**config.mk**
```make
export PLATFORM = ihp-sg13g2
export DESIGN_NAME = ifu_fetch
export DESIGN_NICKNAME = d
export VERILOG_FILES = /design/src/rtl/ifu_fetch_pkg.sv /design/src/rtl/ifu_pc_gen.sv /design/src/rtl/ifu_fetch.sv
export SDC_FILE = /design/constraint.sdc
export NUM_CORES = 1
export LEC_CHECK = 0
export BUFFER_PORTS_ARGS = -buffer_cell sg13g2_buf_2
export CELL_PAD_IN_SITES_DETAIL_PLACEMENT = 2
export CELL_PAD_IN_SITES_GLOBAL_PLACEMENT = 2
export CORE_MARGIN = 25
export CORE_UTILIZATION = 35
export CTS_CLUSTER_SIZE = 8
export DETAILED_ROUTE_END_ITERATION = 16
export GPL_ROUTABILITY_DRIVEN = 0
export GPL_TIMING_DRIVEN = 1
export PLACE_DENSITY_LB_ADDON = 0.25
export SETUP_SLACK_MARGIN = 0.3
export SYNTH_ARGS = -nofsm -noshare
export SYNTH_HDL_FRONTEND = slang
export SYNTH_SLANG_ARGS = --single-unit
export TNS_END_PERCENT = 50
```
**constraint.sdc**
```tcl
create_clock -name clk -period 1.9 [get_ports clk]
set_clock_uncertainty 0.15 [all_clocks]
set_input_delay 0.475 -clock clk [delete_from_list [all_inputs] [get_ports clk]]
set_output_delay 0.475 -clock clk [all_outputs]
set_load 0.01 [all_outputs]
```
**src/rtl/ifu_fetch_pkg.sv**
```systemverilog
// Shared fetch-unit constants: reset PC, instruction-memory window and fetch exception codes.
// The IM window check is only present when IFU_FETCH_EXC_EN is defined.
package ifu_fetch_pkg;

  localparam logic [31:0] PC_RESET = 32'h0000_3000;

`ifdef IFU_FETCH_EXC_EN
  localparam logic [31:0] IM_BASE  = 32'h0000_3000;
  localparam int          IM_WORDS = 4096;
  localparam logic [31:0] IM_LIMIT = IM_BASE + 32'(IM_WORDS * 4);
  localparam logic [4:0]  EXC_ADEL = 5'd4;
  localparam logic [4:0]  EXC_NONE = 5'd0;

  // Word-aligned and inside [IM_BASE, IM_LIMIT).
  function automatic logic pc_legal(input logic [31:0] pc);
    return (pc[1:0] == 2'b00) && (pc >= IM_BASE) && (pc < IM_LIMIT);
  endfunction
`endif

endpackage

```
**src/rtl/ifu_pc_gen.sv**
```systemverilog
// PC register with a one-entry pending-redirect slot; next PC is ready the edge after advance.
// While decode stalls the PC holds and the latest redirect is parked until the stall ends or a flush.
module ifu_pc_gen (
  input  logic        clk,
  input  logic        reset_n,
  input  logic        advance,
  input  logic        flush,
  input  logic        redirect_valid,
  input  logic [31:0] redirect_pc,
  output logic [31:0] pc
);
  import ifu_fetch_pkg::*;

  logic [31:0] pc_q, pc_d;
  logic        pend_v_q, pend_v_d;
  logic [31:0] pend_pc_q, pend_pc_d;

  always_comb begin
    pc_d      = pc_q;
    pend_v_d  = pend_v_q;
    pend_pc_d = pend_pc_q;
    if (flush || advance) begin
      pend_v_d = 1'b0;
      if (redirect_valid) begin
        pc_d = redirect_pc;
      end else if (pend_v_q) begin
        pc_d = pend_pc_q;
      end else if (!flush) begin
        // A flush re-fetches the current PC instead of stepping past it.
        pc_d = pc_q + 32'd4;
      end
    end else if (redirect_valid) begin
      pend_v_d  = 1'b1;
      pend_pc_d = redirect_pc;
    end
  end

  always_ff @(posedge clk or negedge reset_n) begin
    if (!reset_n) begin
      pc_q      <= PC_RESET;
      pend_v_q  <= 1'b0;
      pend_pc_q <= 32'h0;
    end else begin
      pc_q      <= pc_d;
      pend_v_q  <= pend_v_d;
      pend_pc_q <= pend_pc_d;
    end
  end

  assign pc = pc_q;

endmodule

```
**src/rtl/ifu_fetch.sv**
```systemverilog
// Fetch stage: PC drives IM combinationally, instruction lands in F/D one edge later; F/D holds while d_ready=0.
// IFU_FETCH_EXC_EN adds an address check that replaces bad fetches with a nop tagged AdEL on fd_exc.
module ifu_fetch (
  input  logic        clk,
  input  logic        reset_n,
  output logic [31:0] im_addr,
  input  logic [31:0] im_rdata,
  input  logic        redirect_valid,
  input  logic [31:0] redirect_pc,
  input  logic        flush,
  input  logic        d_ready,
  output logic        fd_valid,
  output logic [31:0] fd_instr,
  output logic [31:0] fd_pc,
`ifdef IFU_FETCH_EXC_EN
  output logic [4:0]  fd_exc,
`endif
  output logic [31:0] fd_pc8
);
  import ifu_fetch_pkg::*;

  logic [31:0] pc;
  logic        advance;
  logic        fd_valid_q, fd_valid_d;
  logic [31:0] fd_instr_q, fd_instr_d;
  logic [31:0] fd_pc_q, fd_pc_d;
`ifdef IFU_FETCH_EXC_EN
  logic [4:0]  fd_exc_q, fd_exc_d;
`endif

  assign advance = d_ready | ~fd_valid_q;

  ifu_pc_gen u_pc_gen (
    .clk            (clk),
    .reset_n        (reset_n),
    .advance        (advance),
    .flush          (flush),
    .redirect_valid (redirect_valid),
    .redirect_pc    (redirect_pc),
    .pc             (pc)
  );

  always_comb begin
    fd_valid_d = fd_valid_q;
    fd_instr_d = fd_instr_q;
    fd_pc_d    = fd_pc_q;
`ifdef IFU_FETCH_EXC_EN
    fd_exc_d   = fd_exc_q;
`endif
    if (flush) begin
      fd_valid_d = 1'b0;
      fd_instr_d = 32'h0;
`ifdef IFU_FETCH_EXC_EN
      fd_exc_d   = 5'd0;
`endif
    end else if (advance) begin
      // The delay-slot instruction is captured even when a redirect is arriving.
      fd_valid_d = 1'b1;
      fd_instr_d = im_rdata;
      fd_pc_d    = pc;
`ifdef IFU_FETCH_EXC_EN
      fd_exc_d   = EXC_NONE;
      if (!pc_legal(pc)) begin
        fd_instr_d = 32'h0;
        fd_exc_d   = EXC_ADEL;
      end
`endif
    end
  end

  always_ff @(posedge clk or negedge reset_n) begin
    if (!reset_n) begin
      fd_valid_q <= 1'b0;
      fd_instr_q <= 32'h0;
      fd_pc_q    <= 32'h0;
`ifdef IFU_FETCH_EXC_EN
      fd_exc_q   <= 5'd0;
`endif
    end else begin
      fd_valid_q <= fd_valid_d;
      fd_instr_q <= fd_instr_d;
      fd_pc_q    <= fd_pc_d;
`ifdef IFU_FETCH_EXC_EN
      fd_exc_q   <= fd_exc_d;
`endif
    end
  end

  assign im_addr  = pc;
  assign fd_valid = fd_valid_q;
  assign fd_instr = fd_instr_q;
  assign fd_pc    = fd_pc_q;
  assign fd_pc8   = fd_pc_q + 32'd8;
`ifdef IFU_FETCH_EXC_EN
  assign fd_exc   = fd_exc_q;
`endif

endmodule

```
==> qor.yml, run 1 <==
detailed_routing:
  drc_errors: 0
  firstDrtPassIters: 4
  routedWlPerCell_um: 35.3
  drt-initial-drc-count: 274
  via_count: 6182
  ant_nets: 0
  viasPerCell: 6.23
  wirelength_um: 35100
worst_setup_path:
  worstPathCellList: "nand4_1 > nor4_2 > buf_2 > nand4_1 > xnor2_1 > buf_2"
  cp_max_fo: 5
  r2r_start: "u_pc_gen.pc[11]"
  critPathRequiredTime_ps: 1270
  r2r_end: "u_pc_gen.pc[27]"
  crit_path_end_kind: "output pin"
  rrSetupSlack_ps: 310
  worstPathArrival_ps: 1540
  startpoint_type: "register"
  critPathKind: "reg -> out"
  cpPeakStageDelay_ps: 260
  cp_slowest_cell: "nor4_2"
  crit_start: "fd_pc[12]"
  r2r.worst_path.cells: 6
  cp_top_family: "simple AND/OR/NAND/NOR gates"
  critical_path_buf_inv_count: 2
floorplan:
  start_util_pct: 35.8
  dieWidth_um: 235
  num_rows: 48
  coreArea_um2: 33400
  die_h_um: 235
  io_pins: 198
  tap_cells: 0
  die_area_um2: 55200
sta:
  worst_slack_ps: -266
  setup_viol: 22
  fin_crit_sh_pct: 114
  clock.fmax_mhz: 462
  layout_min_cycle_time_ps: 2170
  maxSlewViolCount: 0
  worstMarginPinSlew_ps: 281
  fanout_violations: 1
  hold_violations: 0
  rsz0062_at_grt: "true"
  relSlewSlack_pct: 88.8
  setup-tns-final_ps: -3580
synth:
  syn_inst: 651
  ys_top_cells_by_area: "dfrbpq_1 53%, mux2_1 9.5%, a22oi_1 5.4%"
  postSynthAreaPerCell_um2: 18.4
  syn_nets: 720
  synthFlopType: "dfrbpq_1"
  synth_top_cell_by_area: "dfrbpq_1"
  synth_top_cell_area_share_pct: 53.2
  netlist_area_um2: 12000
  ys_warn_count: 1
  synth_cell_types: 38
  ys_seq_area_share_pct: 53.2
  ys_ff_latch: 130
hold_path:
  min_path_type: "in -> reg"
  hold_depth: 2
  min_to: "fd_valid"
  hp-start: "flush"
job:
  cap_violations: 0
placed_design:
  place_hpwl_um: 27300
  io_buffers: 197
  placed_cell_area_um2: 14000
  pre_cts_ws_ps: 17.9
  placed_cells: 899
cts:
  ctsHoldBuffers: 0
  cts_sinks: 130
  cts_tree: "built"
  htree_num_levels: 5
  numCtsBuffers: 49
  clkLatencyLatePin_ps: 380
  clk_pin_slew_ps: 20
  clockBufferDepth: 3
  cts_root_buf: "buf_8"
cells_and_area:
  diodes: 0
  fin_nets: 1059
  instances_no_fill: 993
  fin_area_um2: 16000
  area_delta_synth_final_pct: 33.6
  layout-drive-gt1-share_pct: 32.6
power_and_ir_drop:
  total_power_mw: 9.47
  power_density_nw_per_um2: 592
  ir_worst_vdd_mv: 7.55
  p_leak_nw: 1180
outcome:
  status: "finished, violations left"
  violations: "max-fanout violations, negative setup slack"
global_route:
  grt_pass1_vias: 6840
  grt_pass1_wl_um: 51600
  grt-ovfl-total: 0
  grt_max_degree: 17
  antenna_found_initial: 0
  grt_util_all_layers_pct: 8.29
[cells by family (layout without fill, tap and decap cells)]
group,count (synthesis),count (layout),share of synthesized area [%]
xor+xnor,28,28,3.40
simple gates,176,176,14.0
buf+inv,107,449,7.14
compound gates,146,146,12.5
mux,64,64,9.72
flops,130,130,53.2
[synth_stat cells, types with 12 or more instances]
| master | count |
|---|---|
| dfrbpq_1 | 130 |
| mux2_1 | 63 |
| a22oi_1 | 60 |
| inv_1 | 47 |
| o21ai_1 | 46 |
| buf_1 | 35 |
| nand4_1 | 29 |
| nor2_1 | 29 |
| nand2_1 | 28 |
| a21oi_1 | 24 |
| nand3_1 | 24 |
| xnor2_1 | 22 |
| buf_2 | 14 |
| and2_1 | 12 |
[per-layer routing]
| layer | GRT usage, % | vias up | wire length, µm |
|---|---|---|---|
| Metal5 | 0 | - | 0 |
| Metal4 | 0.0872 | 0 | 251 |
| Metal3 | 14.0 | 63 | 16800 |
| Metal2 | 19.6 | 3004 | 18000 |
| Metal1 | - | 3115 | - |
[area by class of cell]
cell class	instances	area, µm²
fill	2136	17400
inverter	47	256
timing repair buffer	348	2990
multi-input combinational	414	4820
sequential	130	6390
clock inverter	2	10.9
clock buffer	52	1530
[state kept, by name, indices dropped and copies added (netlist names)]
| name | count |
|---|---|
| fd_instr | 32 |
| fd_pc | 32 |
| u_pc_gen.pc | 32 |
| u_pc_gen.pend_pc_q | 32 |
| fd_valid | 1 |
| u_pc_gen.pend_v_q | 1 |
[timing repair]
item | in CTS | in global routing
pin swaps | 24 | 19
endpoints found under the hold margin | 0 | 0
resized for setup | 23 | 21
setup buffers | 20 | 20
endpoints found under the setup margin | 29 | 50
[worst reg2reg max path, stage by stage, from the launching register on]
cell      delay, ps
dfrbpq_1        260
nand2_2         150
or4_2           360
nor4_2          210
buf_2           140
o21ai_1          80
a21o_1          130
[worst max path at each step]
stage / endpoint / slack (ps) / depth (start not counted)
2_1_floorplan: fd_pc8[31] / 210 / 6
3_5_place_dp: fd_pc8[31] / 20 / 7
6_report: fd_pc8[22] / -270 / 6
5_1_grt: fd_pc8[22] / -410 / 7
4_1_cts: fd_pc8[22] / -210 / 7
3_3_place_gp: fd_pc8[22] / 70 / 7
[power by group]
| group | switching (mW) | internal [mW] |
|---|---|---|
| clock network | 1.04 | 2.51 |
| logic | 0.727 | 0.666 |
| registers | 0.250 | 4.28 |
| total | 2.02 | 7.46 |
[placed cells by master, fill, tap and decap left out, types with 22 or more instances in the layout]
cell type | synthesis | layout
a22oi_1 | 60 | 60
buf_2 | 14 | 229
xnor2_1 | 22 | 22
buf_8 | 3 | 35
inv_1 | 47 | 49
dfrbpq_1 | 130 | 116
o21ai_1 | 46 | 46
nand3_1 | 24 | 24
mux2_1 | 63 | 63
a21oi_1 | 24 | 24
buf_1 | 35 | 118
nor2_1 | 29 | 28
nand4_1 | 29 | 29
[through the flow]
| step | hold WS, ps | utilization (%) |
|---|---|---|
| floorplan | 148 | - |
| global placement | 140 | 42.0 |
| detailed placement | 150 | 42.0 |
| CTS | 122 | 47.2 |
| global route | 102 | 47.8 |
| finish | 138 | 47.8 |
Power figures use the tool's default switching activity.
==> inputs of run 2 (changes only) <==
--- a/config.mk
+++ b/config.mk
@@ -9,11 +9,12 @@
 export CELL_PAD_IN_SITES_DETAIL_PLACEMENT = 2
 export CELL_PAD_IN_SITES_GLOBAL_PLACEMENT = 2
 export CORE_MARGIN = 25
-export CORE_UTILIZATION = 35
+export CORE_UTILIZATION = 38
 export CTS_CLUSTER_SIZE = 8
 export DETAILED_ROUTE_END_ITERATION = 16
 export GPL_ROUTABILITY_DRIVEN = 0
 export GPL_TIMING_DRIVEN = 1
+export MAX_ROUTING_LAYER = Metal4
 export PLACE_DENSITY_LB_ADDON = 0.25
 export SETUP_SLACK_MARGIN = 0.3
 export SYNTH_ARGS = -nofsm -noshare
==> constraint.sdc (replaced) <==
create_clock -name clk -period 2.5 [get_ports clk]
set_clock_uncertainty 0.15 [all_clocks]
set_input_delay 0.625 -clock clk [delete_from_list [all_inputs] [get_ports clk]]
set_output_delay 0.625 -clock clk [all_outputs]
set_load 0.01 [all_outputs]
==> run 2 against run 1 <==
  * The flow finishes with violations (max-fanout violations)
  * Register-to-register slack improved by 300 ps
  * Via count fell by 1.8%
  * Critical path depth rose by 2
  * Worst hold slack improved by 15 ps
  * Largest power group unchanged
==> qor.yml, run 2 (synthesis results as in run 1) <==
cts:
  clk_pin_slew_ps: 20
  clockBufferDepth: 3
  cts_root_buf: "buf_8"
  cts_sinks: 130
  numCtsBuffers: 49
  cts_tree: "built"
  clkLatencyLatePin_ps: 370
  htree_num_levels: 5
sta:
  relSlewSlack_pct: 85.3
  worstMarginPinSlew_ps: 369
  fanout_violations: 1
  setup_viol: 0
  layout_min_cycle_time_ps: 2280
  hold_violations: 0
  fin_crit_sh_pct: 91.3
  clock.fmax_mhz: 438
  maxSlewViolCount: 0
  setup-tns-final_ps: 0
  rsz0062_at_grt: "true"
power_and_ir_drop:
  ir_worst_vdd_mv: 8.65
  seqPwrFrac_pct: 48.6
  p_comb_share_pct: 14.0
  clkPwrFrac_pct: 37.4
  p_leak_nw: 1030
  p_int_mw: 5.63
  power.switching_mw: 1.51
  switching_share_pct: 21.1
  power_density_nw_per_um2: 455
  total_power_mw: 7.13
global_route:
  grt-ovfl-total: 0
  grt_pass1_vias: 6771
  grt_util_all_layers_pct: 12.5
  grt_pass1_wl_um: 52500
  antenna_found_initial: 0
  grt_max_degree: 17
floorplan:
  die_h_um: 228
  num_rows: 46
  coreArea_um2: 30700
  dieWidth_um: 228
  tap_cells: 0
  die_area_um2: 51800
  io_pins: 198
  start_util_pct: 39.0
worst_setup_path:
  cp_max_fo: 4
  startpoint_type: "register"
  r2r.worst_path.cells: 6
  worstPathArrival_ps: 1510
  r2r_start: "u_pc_gen.pc[3]"
  r2r_end: "u_pc_gen.pc[18]"
  cpMostUsedCell: "nand4_1"
  cp_slowest_cell: "dfrbpq_2"
  rrSetupSlack_ps: 610
  cp_top_family: "simple AND/OR/NAND/NOR gates"
  worstPathCellList: "nand4_1 > buf_4 > buf_8 > or3_1 > nor2_2 > nand4_1 > xnor2_1 > buf_2"
  critPathKind: "reg -> out"
  crit_path_end_kind: "output pin"
  critical_path_buf_inv_count: 3
  cpPeakStageDelay_ps: 180
  critPathRequiredTime_ps: 1730
detailed_routing:
  viasPerCell: 6.34
  drc_errors: 0
  wirelength_um: 34800
  drt-initial-drc-count: 363
  firstDrtPassIters: 4
  via_count: 6070
  ant_nets: 0
  routedWlPerCell_um: 36.3
placed_design:
  placed_cell_area_um2: 13800
  place_hpwl_um: 27000
  io_buffers: 197
cells_and_area:
  fin_nets: 1027
  area_delta_synth_final_pct: 31.0
  diodes: 0
  layout-drive-gt1-share_pct: 30.9
  fin_area_um2: 15700
  final_cell_mix: "201 x buf_2, 110 x dfrbpq_1, 110 x buf_1"
  final_common_cell: "buf_2"
hold_path:
  min_to: "fd_instr[24]"
  min_path_type: "reg -> reg"
  hp-start: "fd_instr[24]"
  hold_depth: 2
outcome:
  violations: "max-fanout violations"
  status: "finished, violations left"
job:
  cap_violations: 0
[run 2: cell types whose count changed in the layout (fill, tap and decap cells not counted), sizes merged]
| cell | change |
|---|---|
| buf | -35 |
[run 2: timing repair]
item | 4_1_cts | 5_1_grt
hold buffers | 0 | 0
setup endpoints to repair | 21 | 19
setup buffers | 31 | 2
gates resized for setup | 32 | 3
endpoints found under the hold margin | 0 | 0
pin swaps | 18 | 5
[run 2: worst max-delay path by stage]
| stage | startpoint | end | slack (ps) | cells past startpoint |
|---|---|---|---|---|
| floorplan | fd_pc[4] | fd_pc8[31] | 610 | 7 |
| global placement | fd_pc[4] | fd_pc8[31] | 340 | 6 |
| detailed placement | fd_pc[4] | fd_pc8[31] | 270 | 6 |
| CTS | fd_pc[6] | fd_pc8[24] | 240 | 7 |
| global route | fd_pc[6] | fd_pc8[17] | 80 | 8 |
| finish | fd_pc[6] | fd_pc8[17] | 220 | 8 |
[run 2: cell type report]
cell class | count | area [µm²]
clock buffers | 49 | 1500
clock inverters | 2 | 10.9
multi-input cells | 414 | 4790
repair buffers | 316 | 2720
flip-flops and latches | 130 | 6400
fillers | 1923 | 15000
inverters | 47 | 256
[run 2: worst reg2reg max path, stage by stage (launching register included)]
cell      delay [ps]
dfrbpq_1         270
and3_2           260
nand4_1          360
buf_1            240
nor4_1           270
a221oi_1         110
o21ai_1          100
[run 2: per-layer routing]
layer | routed length [µm] | global-route usage, %
Metal4 | 570 | 0.153
Metal3 | 16000 | 14.5
Metal5 | 0 | -
Metal2 | 18300 | 22.2
[run 2: metrics by stage]
step	util (%)	std cells	hold slack [ps]	setup slack (ps)
final	51.1	958	153	217
after global routing	51.1	958	173	76.6
after CTS	51.0	956	156	239
after detailed placement	44.9	874	149	273
after global placement	44.9	874	137	339
after floorplan	-	651	148	610
[run 2: power groups by stage]
| stage | clock network [mW] | logic [mW] | registers [mW] |
|---|---|---|---|
| final | 2.67 | 1.00 | 3.47 |
| after floorplan | 0 | 0.461 | 3.46 |
| after global placement | 0 | 0.906 | 3.49 |
| after CTS | 2.69 | 1.02 | 3.47 |
| after global routing | 2.80 | 1.10 | 3.51 |
| after detailed placement | 0 | 0.927 | 3.51 |
==> inputs of run 3 (changes only) <==
--- a/config.mk
+++ b/config.mk
@@ -8,6 +8,7 @@
 export BUFFER_PORTS_ARGS = -buffer_cell sg13g2_buf_2
 export CELL_PAD_IN_SITES_DETAIL_PLACEMENT = 2
 export CELL_PAD_IN_SITES_GLOBAL_PLACEMENT = 2
+export CORE_ASPECT_RATIO = 0.6
 export CORE_MARGIN = 25
 export CORE_UTILIZATION = 38
 export CTS_CLUSTER_SIZE = 8
==> run 3 against run 2 <==
  * The run still ends with max-fanout violations unresolved
  * Global-route usage is 1.2 points higher
  * Die area grew 1.1%
  * Register-to-register slack gained 20 ps
  * Flip-flop and latch count stayed put
  * Setup slack got worse by 120 ps
  * Utilization is 1.3 points higher
  * Combinational power increased by 8%
  * Critical path depth unchanged
  * Count of clock-buffer cells in the layout did not move
  * Critical path type unchanged
  * Highest routed layer unchanged
==> qor.yml, run 3 (synthesis results as in run 1) <==
cts:
  ctsHoldBuffers: 0
  cts_tree: "built"
  clk_pin_slew_ps: 30
  clkLatencyLatePin_ps: 370
  numCtsBuffers: 49
  cts_sinks: 130
  cts_root_buf: "buf_8"
  clockBufferDepth: 3
  htree_num_levels: 5
global_route:
  grtUsagemetal3_pct: 16.5
  grt_util_all_layers_pct: 13.7
  grt_pass1_vias: 6988
  antenna_found_initial: 0
  grt_pass1_wl_um: 58700
  grt_max_degree: 17
  grt-ovfl-total: 0
  use_metal4_pct: 0
  gr-usage-metal2_pct: 23.9
  busiest_layer: "Metal2"
cells_and_area:
  area_delta_synth_final_pct: 32.3
  fin_nets: 1046
  layout-drive-gt1-share_pct: 30.6
  final_common_cell: "buf_2"
  final_cell_mix: "208 x buf_2, 122 x buf_1, 114 x dfrbpq_1"
  diodes: 0
worst_setup_path:
  crit_path_end_kind: "output pin"
  critPathKind: "reg -> out"
  cp_slowest_cell: "dfrbpq_2"
  cpMostUsedCell: "buf_2"
  cpPeakStageDelay_ps: 220
  cp_max_fo: 6
  startpoint_type: "register"
  critical_path_buf_inv_count: 3
  worstPathCellList: "nand4_1 > buf_2 > nor4_2 > buf_2 > nor2b_2 > nand2_2 > xnor2_1 > buf_2"
  critPathRequiredTime_ps: 1730
  cp_top_family: "simple AND/OR/NAND/NOR gates"
  worstPathArrival_ps: 1630
detailed_routing:
  via_count: 6501
  drc_errors: 0
  wl_metal2_um: 22300
  ant_nets: 0
  viasPerCell: 6.65
  drt-initial-drc-count: 332
  wirelength_um: 42100
  metal4_length_um: 923
  wl_metal3_um: 18800
  routedWlPerCell_um: 43.0
  firstDrtPassIters: 5
power_and_ir_drop:
  power_density_nw_per_um2: 461
  total_power_mw: 7.31
  p_leak_nw: 1000
  ir_worst_vdd_mv: 7.70
sta:
  rsz0062_at_grt: "true"
  clock.fmax_mhz: 416
  setup-tns-final_ps: 0
  layout_min_cycle_time_ps: 2400
  maxSlewViolCount: 0
  fanout_violations: 1
  relSlewSlack_pct: 87.3
  hold_violations: 0
  fin_crit_sh_pct: 96.1
  setup_viol: 0
  worstMarginPinSlew_ps: 317
floorplan:
  die_h_um: 187
  start_util_pct: 39.6
  die_area_um2: 52300
  coreArea_um2: 30200
  dieWidth_um: 279
  io_pins: 198
  num_rows: 35
  tap_cells: 0
job:
  cap_violations: 0
hold_path:
  min_path_type: "reg -> reg"
placed_design:
  place_hpwl_um: 30100
  io_buffers: 197
outcome:
  status: "finished, violations left"
  violations: "max-fanout violations"
run 3: worst register-to-register path: stages (launching register included):
cell and delay (ps):
dfrbpq_1 290, and3_2 250, and4_1 260, buf_1 200, buf_1 210, nand4_1 150
a21oi_1 130, a21o_1 100
run 3: final timing paths:
kind,startpoint,to,slack (ps),cells past startpoint
setup / recovery,fd_pc[15],fd_pc8[24],100,8
setup reg to reg,u_pc_gen.pc[3],u_pc_gen.pc[21],630,7
hold reg to reg,fd_instr[1],fd_instr[1],150,2
max in group asynchronous,reset_n,fd_pc[14],1170,3
min in group asynchronous,reset_n,u_pc_gen.pend_pc_q[12],540,2
hold / removal,fd_instr[1],fd_instr[1],150,2
run 3: per-stage QoR:
stage          instance area, µm²  std cells  hold slack [ps]  utilization (%)  worst slack [ps]
5_1_grt                     15800        977              168             52.4              12.3
3_3_place_gp                13800        877              138             45.7               362
3_5_place_dp                13800        877              144             45.7               316
2_1_floorplan               12000        651              148                -               610
4_1_cts                     15600        952              153             51.6               180
6_report                    15800        977              149             52.4              97.3
run 3: repair_timing:
item | in CTS | in global routing
setup buffers | 24 | 25
endpoints found under the hold margin | 0 | 0
gates resized for setup | 24 | 13
pin swaps | 17 | 10
setup endpoints to repair | 21 | 21
run 3: final cells by class:
type / count / area [µm²]
inverters: 47 / 256
multi-input cells: 414 / 4790
clock inverters: 2 / 10.9
repair buffers: 335 / 2880
clock buffers: 49 / 1500
flip-flops and latches: 130 / 6400
fillers: 1827 / 14400
run 3: report_power, final:
part / switching, mW / total, mW / internal, mW
logic: 0.592 / 1.08 / 0.488
registers: 0.261 / 3.51 / 3.25
clock network: 0.818 / 2.72 / 1.90
total: 1.67 / 7.31 / 5.64
run 3: per-layer routing:
| layer | vias up | part of all wire, % |
|---|---|---|
| Metal1 | 3072 | - |
| Metal3 | 129 | 45 |
| Metal2 | 3300 | 53 |
| Metal4 | 0 | 2.2 |
| Metal5 | - | 0 |
